**config.mk**
```make
export PLATFORM = ihp-sg13g2
export DESIGN_NAME = bus_master_copy
export DESIGN_NICKNAME = d
export VERILOG_FILES = /design/src/rtl/bus_master_pkg.sv /design/src/rtl/bus_master_dp.sv /design/src/rtl/bus_master_copy.sv
export SDC_FILE = /design/constraint.sdc
export NUM_CORES = 1
export LEC_CHECK = 0
export ABC_AREA = 1
export BUFFER_PORTS_ARGS = -buffer_cell sg13g2_buf_2
export CORE_ASPECT_RATIO = 1.5
export CORE_MARGIN = 20
export CORE_UTILIZATION = 54
export DETAILED_ROUTE_END_ITERATION = 10
export PLACE_DENSITY = 0.95
export SYNTH_ARGS = -nofsm -noshare
export SYNTH_HDL_FRONTEND = slang
export SYNTH_SLANG_ARGS = --single-unit
```
**constraint.sdc**
```tcl
create_clock -name clk -period 5.7 [get_ports clk]
set_input_delay 1.14 -clock clk [delete_from_list [all_inputs] [get_ports clk]]
set_output_delay 1.14 -clock clk [all_outputs]
set_load 0.02 [all_outputs]
```
**src/rtl/bus_master_pkg.sv**
```systemverilog
// rtl/bus_master_pkg.sv - shared state encoding and default widths for the block-copy bus master
package bus_master_pkg;

  localparam int DEF_ADDR_W = 16;
  localparam int DEF_DATA_W = 64;
  localparam int DEF_LEN_W  = 8;

  typedef enum logic [2:0] {
    IDLE = 3'd0,
    REQ  = 3'd1,
    RD   = 3'd2,
    CAP  = 3'd3,
    WR   = 3'd4,
    DONE = 3'd5
  } state_t;

endpackage

```
**src/rtl/bus_master_dp.sv**
```systemverilog
// rtl/bus_master_dp.sv - src/dst/count/data registers for the copy engine
// Exposes next-cycle values so the top can register bus outputs without a cycle of lag.
module bus_master_dp #(
  parameter int ADDR_W = bus_master_pkg::DEF_ADDR_W,
  parameter int DATA_W = bus_master_pkg::DEF_DATA_W,
  parameter int LEN_W  = bus_master_pkg::DEF_LEN_W
) (
  input  logic              clk,
  input  logic              reset,
  input  logic              i_load,
  input  logic              i_step,
  input  logic              i_data_we,
  input  logic [ADDR_W-1:0] i_src,
  input  logic [ADDR_W-1:0] i_dst,
  input  logic [LEN_W-1:0]  i_len,
  input  logic [DATA_W-1:0] i_data,
  output logic [ADDR_W-1:0] o_src_nxt,
  output logic [ADDR_W-1:0] o_dst_nxt,
  output logic [DATA_W-1:0] o_data_nxt,
  output logic              o_last
);

  logic [ADDR_W-1:0] r_src;
  logic [ADDR_W-1:0] r_dst;
  logic [LEN_W-1:0]  r_cnt;
  logic [DATA_W-1:0] r_data;
  logic [LEN_W-1:0]  w_cnt_nxt;

  // Address increments wrap naturally at the register width.
  assign o_src_nxt  = i_load ? i_src : (i_step ? r_src + ADDR_W'(1) : r_src);
  assign o_dst_nxt  = i_load ? i_dst : (i_step ? r_dst + ADDR_W'(1) : r_dst);
  assign w_cnt_nxt  = i_load ? i_len : (i_step ? r_cnt - LEN_W'(1) : r_cnt);
  assign o_data_nxt = i_data_we ? i_data : r_data;
  assign o_last     = (r_cnt == LEN_W'(1));

  always_ff @(posedge clk) begin
    if (reset) begin
      r_src  <= '0;
      r_dst  <= '0;
      r_cnt  <= '0;
      r_data <= '0;
    end else begin
      r_src  <= o_src_nxt;
      r_dst  <= o_dst_nxt;
      r_cnt  <= w_cnt_nxt;
      r_data <= o_data_nxt;
    end
  end

endmodule

```
**src/rtl/bus_master_copy.sv**
```systemverilog
// rtl/bus_master_copy.sv - block-copy bus initiator; BUS_MASTER_FILL_EN adds pattern-fill mode
// Bus outputs are registered from the next state, so they line up with the state they belong to.
module bus_master_copy
  import bus_master_pkg::*;
#(
  parameter int ADDR_W = DEF_ADDR_W,
  parameter int DATA_W = DEF_DATA_W,
  parameter int LEN_W  = DEF_LEN_W
) (
  input  logic              clk,
  input  logic              reset,
  input  logic              op_start,
  input  logic [ADDR_W-1:0] op_src,
  input  logic [ADDR_W-1:0] op_dst,
  input  logic [LEN_W-1:0]  op_len,
  output logic              op_busy,
  output logic              op_done,
  output logic              m_req,
  output logic              m_wr,
  output logic [ADDR_W-1:0] m_addr,
  output logic [DATA_W-1:0] m_dout,
  input  logic              m_grant,
  input  logic [DATA_W-1:0] m_din
`ifdef BUS_MASTER_FILL_EN
  ,
  input  logic              op_fill,
  input  logic [DATA_W-1:0] op_pattern
`endif
);

  state_t            r_state;
  state_t            w_state_nxt;
  logic              w_fill;
  logic              w_load;
  logic              w_step;
  logic              w_capture;
  logic              w_data_we;
  logic [DATA_W-1:0] w_data;
  logic [ADDR_W-1:0] w_src_nxt;
  logic [ADDR_W-1:0] w_dst_nxt;
  logic [DATA_W-1:0] w_data_nxt;
  logic              w_last;

  logic              r_busy, r_done, r_req, r_wr;
  logic [ADDR_W-1:0] r_addr;
  logic [DATA_W-1:0] r_dout;
  logic              w_busy_nxt, w_done_nxt, w_req_nxt, w_wr_nxt;
  logic [ADDR_W-1:0] w_addr_nxt;
  logic [DATA_W-1:0] w_dout_nxt;

  assign w_load    = (r_state == IDLE) && op_start && (op_len != '0);
  assign w_step    = (r_state == WR) && m_grant;
  assign w_capture = (r_state == CAP) && m_grant;

`ifdef BUS_MASTER_FILL_EN
  logic r_fill;
  always_ff @(posedge clk) begin
    if (reset)       r_fill <= 1'b0;
    else if (w_load) r_fill <= op_fill;
  end
  assign w_fill    = r_fill;
  assign w_data_we = w_capture | (w_load & op_fill);
  assign w_data    = w_capture ? m_din : op_pattern;
`else
  assign w_fill    = 1'b0;
  assign w_data_we = w_capture;
  assign w_data    = m_din;
`endif

  bus_master_dp #(
    .ADDR_W (ADDR_W),
    .DATA_W (DATA_W),
    .LEN_W  (LEN_W)
  ) u_dp (
    .clk        (clk),
    .reset      (reset),
    .i_load     (w_load),
    .i_step     (w_step),
    .i_data_we  (w_data_we),
    .i_src      (op_src),
    .i_dst      (op_dst),
    .i_len      (op_len),
    .i_data     (w_data),
    .o_src_nxt  (w_src_nxt),
    .o_dst_nxt  (w_dst_nxt),
    .o_data_nxt (w_data_nxt),
    .o_last     (w_last)
  );

  always_ff @(posedge clk) begin
    if (reset) r_state <= IDLE;
    else       r_state <= w_state_nxt;
  end

  // Losing grant anywhere in a word sends us back to REQ without advancing the counters.
  always_comb begin
    w_state_nxt = r_state;
    case (r_state)
      IDLE: if (op_start) w_state_nxt = (op_len != '0) ? REQ : DONE;
      REQ:  if (m_grant) w_state_nxt = w_fill ? WR : RD;
      RD:   w_state_nxt = m_grant ? CAP : REQ;
      CAP:  w_state_nxt = m_grant ? WR : REQ;
      WR: begin
        if (!m_grant)   w_state_nxt = REQ;
        else if (w_last) w_state_nxt = DONE;
        else             w_state_nxt = w_fill ? WR : RD;
      end
      DONE:    w_state_nxt = IDLE;
      default: w_state_nxt = IDLE;
    endcase
  end

  always_comb begin
    w_req_nxt  = 1'b0;
    w_wr_nxt   = 1'b0;
    w_done_nxt = 1'b0;
    w_busy_nxt = (w_state_nxt != IDLE);
    w_addr_nxt = r_addr;
    w_dout_nxt = r_dout;
    case (w_state_nxt)
      REQ: w_req_nxt = 1'b1;
      RD, CAP: begin
        w_req_nxt  = 1'b1;
        w_addr_nxt = w_src_nxt;
      end
      WR: begin
        w_req_nxt  = 1'b1;
        w_wr_nxt   = 1'b1;
        w_addr_nxt = w_dst_nxt;
        w_dout_nxt = w_data_nxt;
      end
      DONE:    w_done_nxt = 1'b1;
      default: ;
    endcase
  end

  always_ff @(posedge clk) begin
    if (reset) begin
      r_busy <= 1'b0;
      r_done <= 1'b0;
      r_req  <= 1'b0;
      r_wr   <= 1'b0;
      r_addr <= '0;
      r_dout <= '0;
    end else begin
      r_busy <= w_busy_nxt;
      r_done <= w_done_nxt;
      r_req  <= w_req_nxt;
      r_wr   <= w_wr_nxt;
      r_addr <= w_addr_nxt;
      r_dout <= w_dout_nxt;
    end
  end

  assign op_busy = r_busy;
  assign op_done = r_done;
  assign m_req   = r_req;
  assign m_wr    = r_wr;
  assign m_addr  = r_addr;
  assign m_dout  = r_dout;

endmodule

```
# --- Word-level counts from Yosys, hierarchy flattened ---
# Index checks and enable logic that the tools add are counted.
op_classes:
  n_addsub: 3
  eq_ne: 10
  n_mux: 19
  n_reduce_logical: 11
op_table:
  columns: ["cell", "n"]
  rows:
  - ["$mux W16", 4]
  - ["$mux W64", 1]
  - ["$add A16 B1 Y16 const B", 2]
  - ["$pmux W16 S2", 1]
  - ["$mux W3", 6]
  - ["$mux W8", 2]
  - ["$pmux W3 S5", 1]
  - ["$eq A3 B2 Y1 const B", 4]
  - ["$eq A3 B3 Y1 const B", 3]
  - ["$eq A8 B1 Y1 const B", 1]
  - ["$reduce_bool A8 Y1", 1]
  - ["$sub A8 B1 Y8 const B", 1]
  - ["$eq A3 B1 Y1 const B", 2]
  - ["$logic_and A1 B1 Y1", 4]
  - ["$reduce_bool A2 Y1", 2]
  - ["$reduce_or A4 Y1", 1]
  - ["$logic_not A3 Y1", 1]
  - ["$mux W1", 3]
  - ["$reduce_bool A3 Y1", 1]
  - ["$mux W2", 1]
  - ["$reduce_or A2 Y1", 1]
totals:
  reg_bits: 191
  input_bits: 108
  elab_cells: 54

# --- Longest topological paths before layout ---
logic_depth:
  ltp_word: 7
  depth_mapped: 15
  mapped_depth_nobuf: 15

# --- Cells and area by module ---
# Synthesis repeated with hierarchy kept, for this count alone.
hier_totals:
  cells_unflattened: 1149
  hier_area_um2: 17086.0
by_module_without_submodules:
  columns: ["mod", "instances", "cells_each", "area_each_um2", "seq_area_each_um2"]
  rows:
  - ["bus_master_dp", 1, 674, 9596.2, 5094.8]
  - ["bus_master_copy", 1, 475, 7489.8, 4262.0]

# --- Least setup slack after synthesis ---
# OpenSTA, ideal clock, no wires.
synth_timing:
  path_type: "input port to flip-flop"
  startpoint: "input m_grant"
  endpoint: "register r_addr[14] (netlist: m_addr[14])"
  setup_time_ns: 0.123
  arrival_time_ns: 2.655
  path_slack_ns: 2.923
  path_stages: 14
  path_buffers: 1
  cell_sequence: "buf_8 > nand4_1 > nor3_2 > nand4_1 > nor3_2 > nand4_1 > nor3_2 > nand2_1 > xor2_1 > nand2_1 > nand3_1 > nand2_1 > nor2_1 > nor2_2"
synth_between:
  elab_chain_len: 5
  elab_cells_between_ends: 16
synth_rtl:
  columns: ["element", "line", "text"]
  rows:
  - ["start, declared", "bus_master_copy.sv:22", "input logic m_grant,"]
  - ["$mux W3 (tied with other cells)", "bus_master_copy.sv:104", "if (!m_grant) w_state_nxt = REQ;"]
  - ["$pmux W3 S5", "bus_master_copy.sv:98", "case (r_state)"]
  - ["$eq A3 B2 Y1", "bus_master_copy.sv:120", "case (w_state_nxt)"]
  - ["$reduce_or A2 Y1", null, null]
  - ["$pmux W16 S2 or $reduce_bool A2 Y1 (tied branches)", null, null]
  - ["end signal, assigned", "bus_master_copy.sv:150", "r_addr <= w_addr_nxt;"]
  - ["end, declared", "bus_master_copy.sv:45", "logic [ADDR_W-1:0] r_addr;"]
# Several ways; a longest one is shown, not always the timed one.
# A chain may end at the register's enable or synchronous reset.

# --- Final worst setup path ---
# Same ends and word-level chain as after synthesis.

==> metrics.txt <==
CP startpoint kind input pin; critical path peak fanout 6; area of the mapped netlist 11180 um2; number of global-route vias before repair 5737; final setup fails 0; Final ANT Viol Nets 0; cts hold-fix bufs 0; global-route wire length before repair 41150 um; clock latency on the worst-skew pair 0.37 ns; initial antenna violation count 0; H-Tree Depth 5; Overflow after GRT 0; routed vias 5941; sequential-to-total area share from yosys stat 0.5567; fillcell total 792; Via density 5.466; number of warnings issued by yosys 1; I/O Buffers 191; Post-DP HPWL 21180 um; Min-Delay Path Class flop to flop; die height 216.2 um; largest buffer count on any clock path 3; syn avg cell area 15.76 um2; Root Buffer buf_8; final hold slack 0.3023 ns; Post-CTS Setup Repair Bufs 0; Tot GR Track Use 0.1088; setup_tns 0 ns; cell row count 45; initial core utilization 0.5610; Slew Limit Fails 0; FMAX 348.1 MHz; Final GP Congestion 0.6155; Routed WL 27560 um; Clock transition at path regs 0.02 ns; Setup CP Type input pin to flop; Critical Path AT 3.11 ns; Core Area 19920 um2; post-route setup slack 2.827 ns; DRC 0; final hold vios 0; Worst slew margin 0.8563; period utilization 0.5040; #FFs+latches synth 127; hold path start m_dout[39]$_SDFFE_PP0P_; crit path time final 2.873 ns; initial DRC count 410; full die area 34040 um2; share of layout cells above drive strength 1 0.2328; Worst Setup Slack post-DPL 2.501 ns; Critical Path Source m_grant; Nets 1196; post-synth top area cell dfrbpq_1; largest net degree at the start of global routing 17; Synth area leaders dfrbpq_1 (56%), nor2_1 (9.0%), a21oi_1 (8.0%); GR peak layer Metal2; cell count after synthesis 709; Metal4 GRT Util 0.006090; PwrDens 168.5 nW/um2; skew final 0.01713 ns; max-cap violations 0; Antenna diodes 0; CP endpoint kind flop; drt pass-1 iters 5; Num CTS Buffers 49; routing usage on Metal3 0.1538; Pleak 0.4060 uW; CTS sink count 127; RSZ-0062 raised after global routing no; status finished, violations left; Synth cell types 32; Metal2 Use GR 0.2886; failing checks max-fanout violations; TAP cells 0; Syn-to-layout area delta 37.74%; Worst Tran Pin Value 0.3604 ns; post_cts resized 0; post-DR wirelength/cell 25.36 um; IO Pins 192; max-fanout violation count 1; Die W 157.5 um; share of the synthesized area in the top cell type 0.5567; CTS tree built; reg-to-reg startpoint r_state[2]$_SDFF_PP0_; WP data required 5.94 ns; Peak VDD IR 1.873 mV
## path summary, 6_finish.rpt
path,endpoint,slack (ns),cells past startpoint
worst min-delay path,m_dout[39]$_SDFFE_PP0P_,0.30,2
worst max register to register,m_addr[15]$_SDFFE_PP0P_,3.30,13
worst max-delay path,m_addr[14]$_SDFFE_PP0P_,2.83,14
worst min register to register,m_dout[39]$_SDFFE_PP0P_,0.30,2
## cell type report
type                            instances  area [um2]  area share
Sequential cell                       127        6222      0.4041
Multi-Input combinational cell        485        4320      0.2806
Timing Repair Buffer                  247        2139      0.1390
Clock buffer                           49        1504     0.09770
Tie cell                              127       921.7     0.05987
Inverter                               51       283.0     0.01839
Clock inverter                          1       5.443   0.0003536
## cells in the mapped netlist
library cell  instances
nor2_1              138
dfrbpq_1            127
a21oi_1              99
nor2b_1              68
inv_1                50
buf_1                43
nand2_1              40
a22oi_1              20
nand2b_1             20
o21ai_1              20
nand3_1              16
nor3_1                9
nand4_1               8
xnor2_1               8
nor3_2                7
a21o_1                4
and2_1                4
and3_1                4
nor4_1                4
xor2_1                4
a221oi_1              2
nor2_2                2
nor2b_2               2
or2_1                 2
buf_2                 1
buf_8                 1
inv_4                 1
mux2_1                1
nand2_2               1
nand3b_1              1
or3_1                 1
tiehi                 1
## logic make-up (layout without fill, tap and decap cells)
| kind of cell | after synthesis | count (layout) | share of synthesized area |
|---|---|---|---|
| AO/OA/AOI/OAI | 145 | 145 | 0.1232 |
| XOR/XNOR | 12 | 12 | 0.01559 |
| buffers and inverters | 96 | 348 | 0.05617 |
| flip-flops | 127 | 127 | 0.5567 |
| multiplexers | 1 | 1 | 0.001623 |
| other | 1 | 127 | 0.0006494 |
| AND/OR/NAND/NOR | 327 | 327 | 0.2461 |
## power by group
part	switching, uW	internal, uW
sequential	14.5	1250
clock	334	831
combinational	94.8	68.9
## sequential cells by signal, indices dropped and copies added, names as in the netlist
name        count
m_wr            1
u_dp.r_src     16
m_addr         16
u_dp.r_cnt      8
op_done         1
u_dp.r_dst     16
m_dout         64
r_state         3
m_req           1
op_busy         1
## metrics by stage
step	std cells	util	total power [uW]	area (um2)
after detailed placement	1037	0.6970	1429	13890
after global placement	1037	0.6970	1424	13890
after floorplan	835	-	1369	12090
final	1087	0.7728	2594	15400
after global routing	1087	0.7728	2664	15400
after CTS	1087	0.7728	2596	15400
## routing by layer
metal / part of all wire / up-vias / wire length, um
Metal5: 0 / - / 0
Metal4: 0.066 / 0 / 1809
Metal3: 0.40 / 244 / 11130
Metal2: 0.53 / 2646 / 14620
Metal1: - / 3051 / -
## critical path, cell delays in order
cell,delay (ns)
buf_2,0.09
nand4_1,0.24
nor3_2,0.19
nand4_1,0.30
nor3_2,0.14
nand4_1,0.25
nor3_2,0.24
nand2_1,0.11
xor2_1,0.09
nand2_1,0.07
nand3_1,0.05
nand2_1,0.05
nor2_1,0.10
nor2_2,0.04
## placed cells by master (no fill, tap or decap), types with 7 or more instances in the layout
master / n
a21oi_1: 99
a22oi_1: 20
buf_1: 56
buf_16: 16
buf_2: 191
buf_8: 33
dfrbpq_1: 127
inv_1: 51
nand2_1: 40
nand2b_1: 20
nand3_1: 16
nand4_1: 8
nor2_1: 138
nor2b_1: 68
nor3_1: 9
nor3_2: 7
o21ai_1: 20
tiehi: 127
xnor2_1: 8
Power figures use the tool's default switching activity.
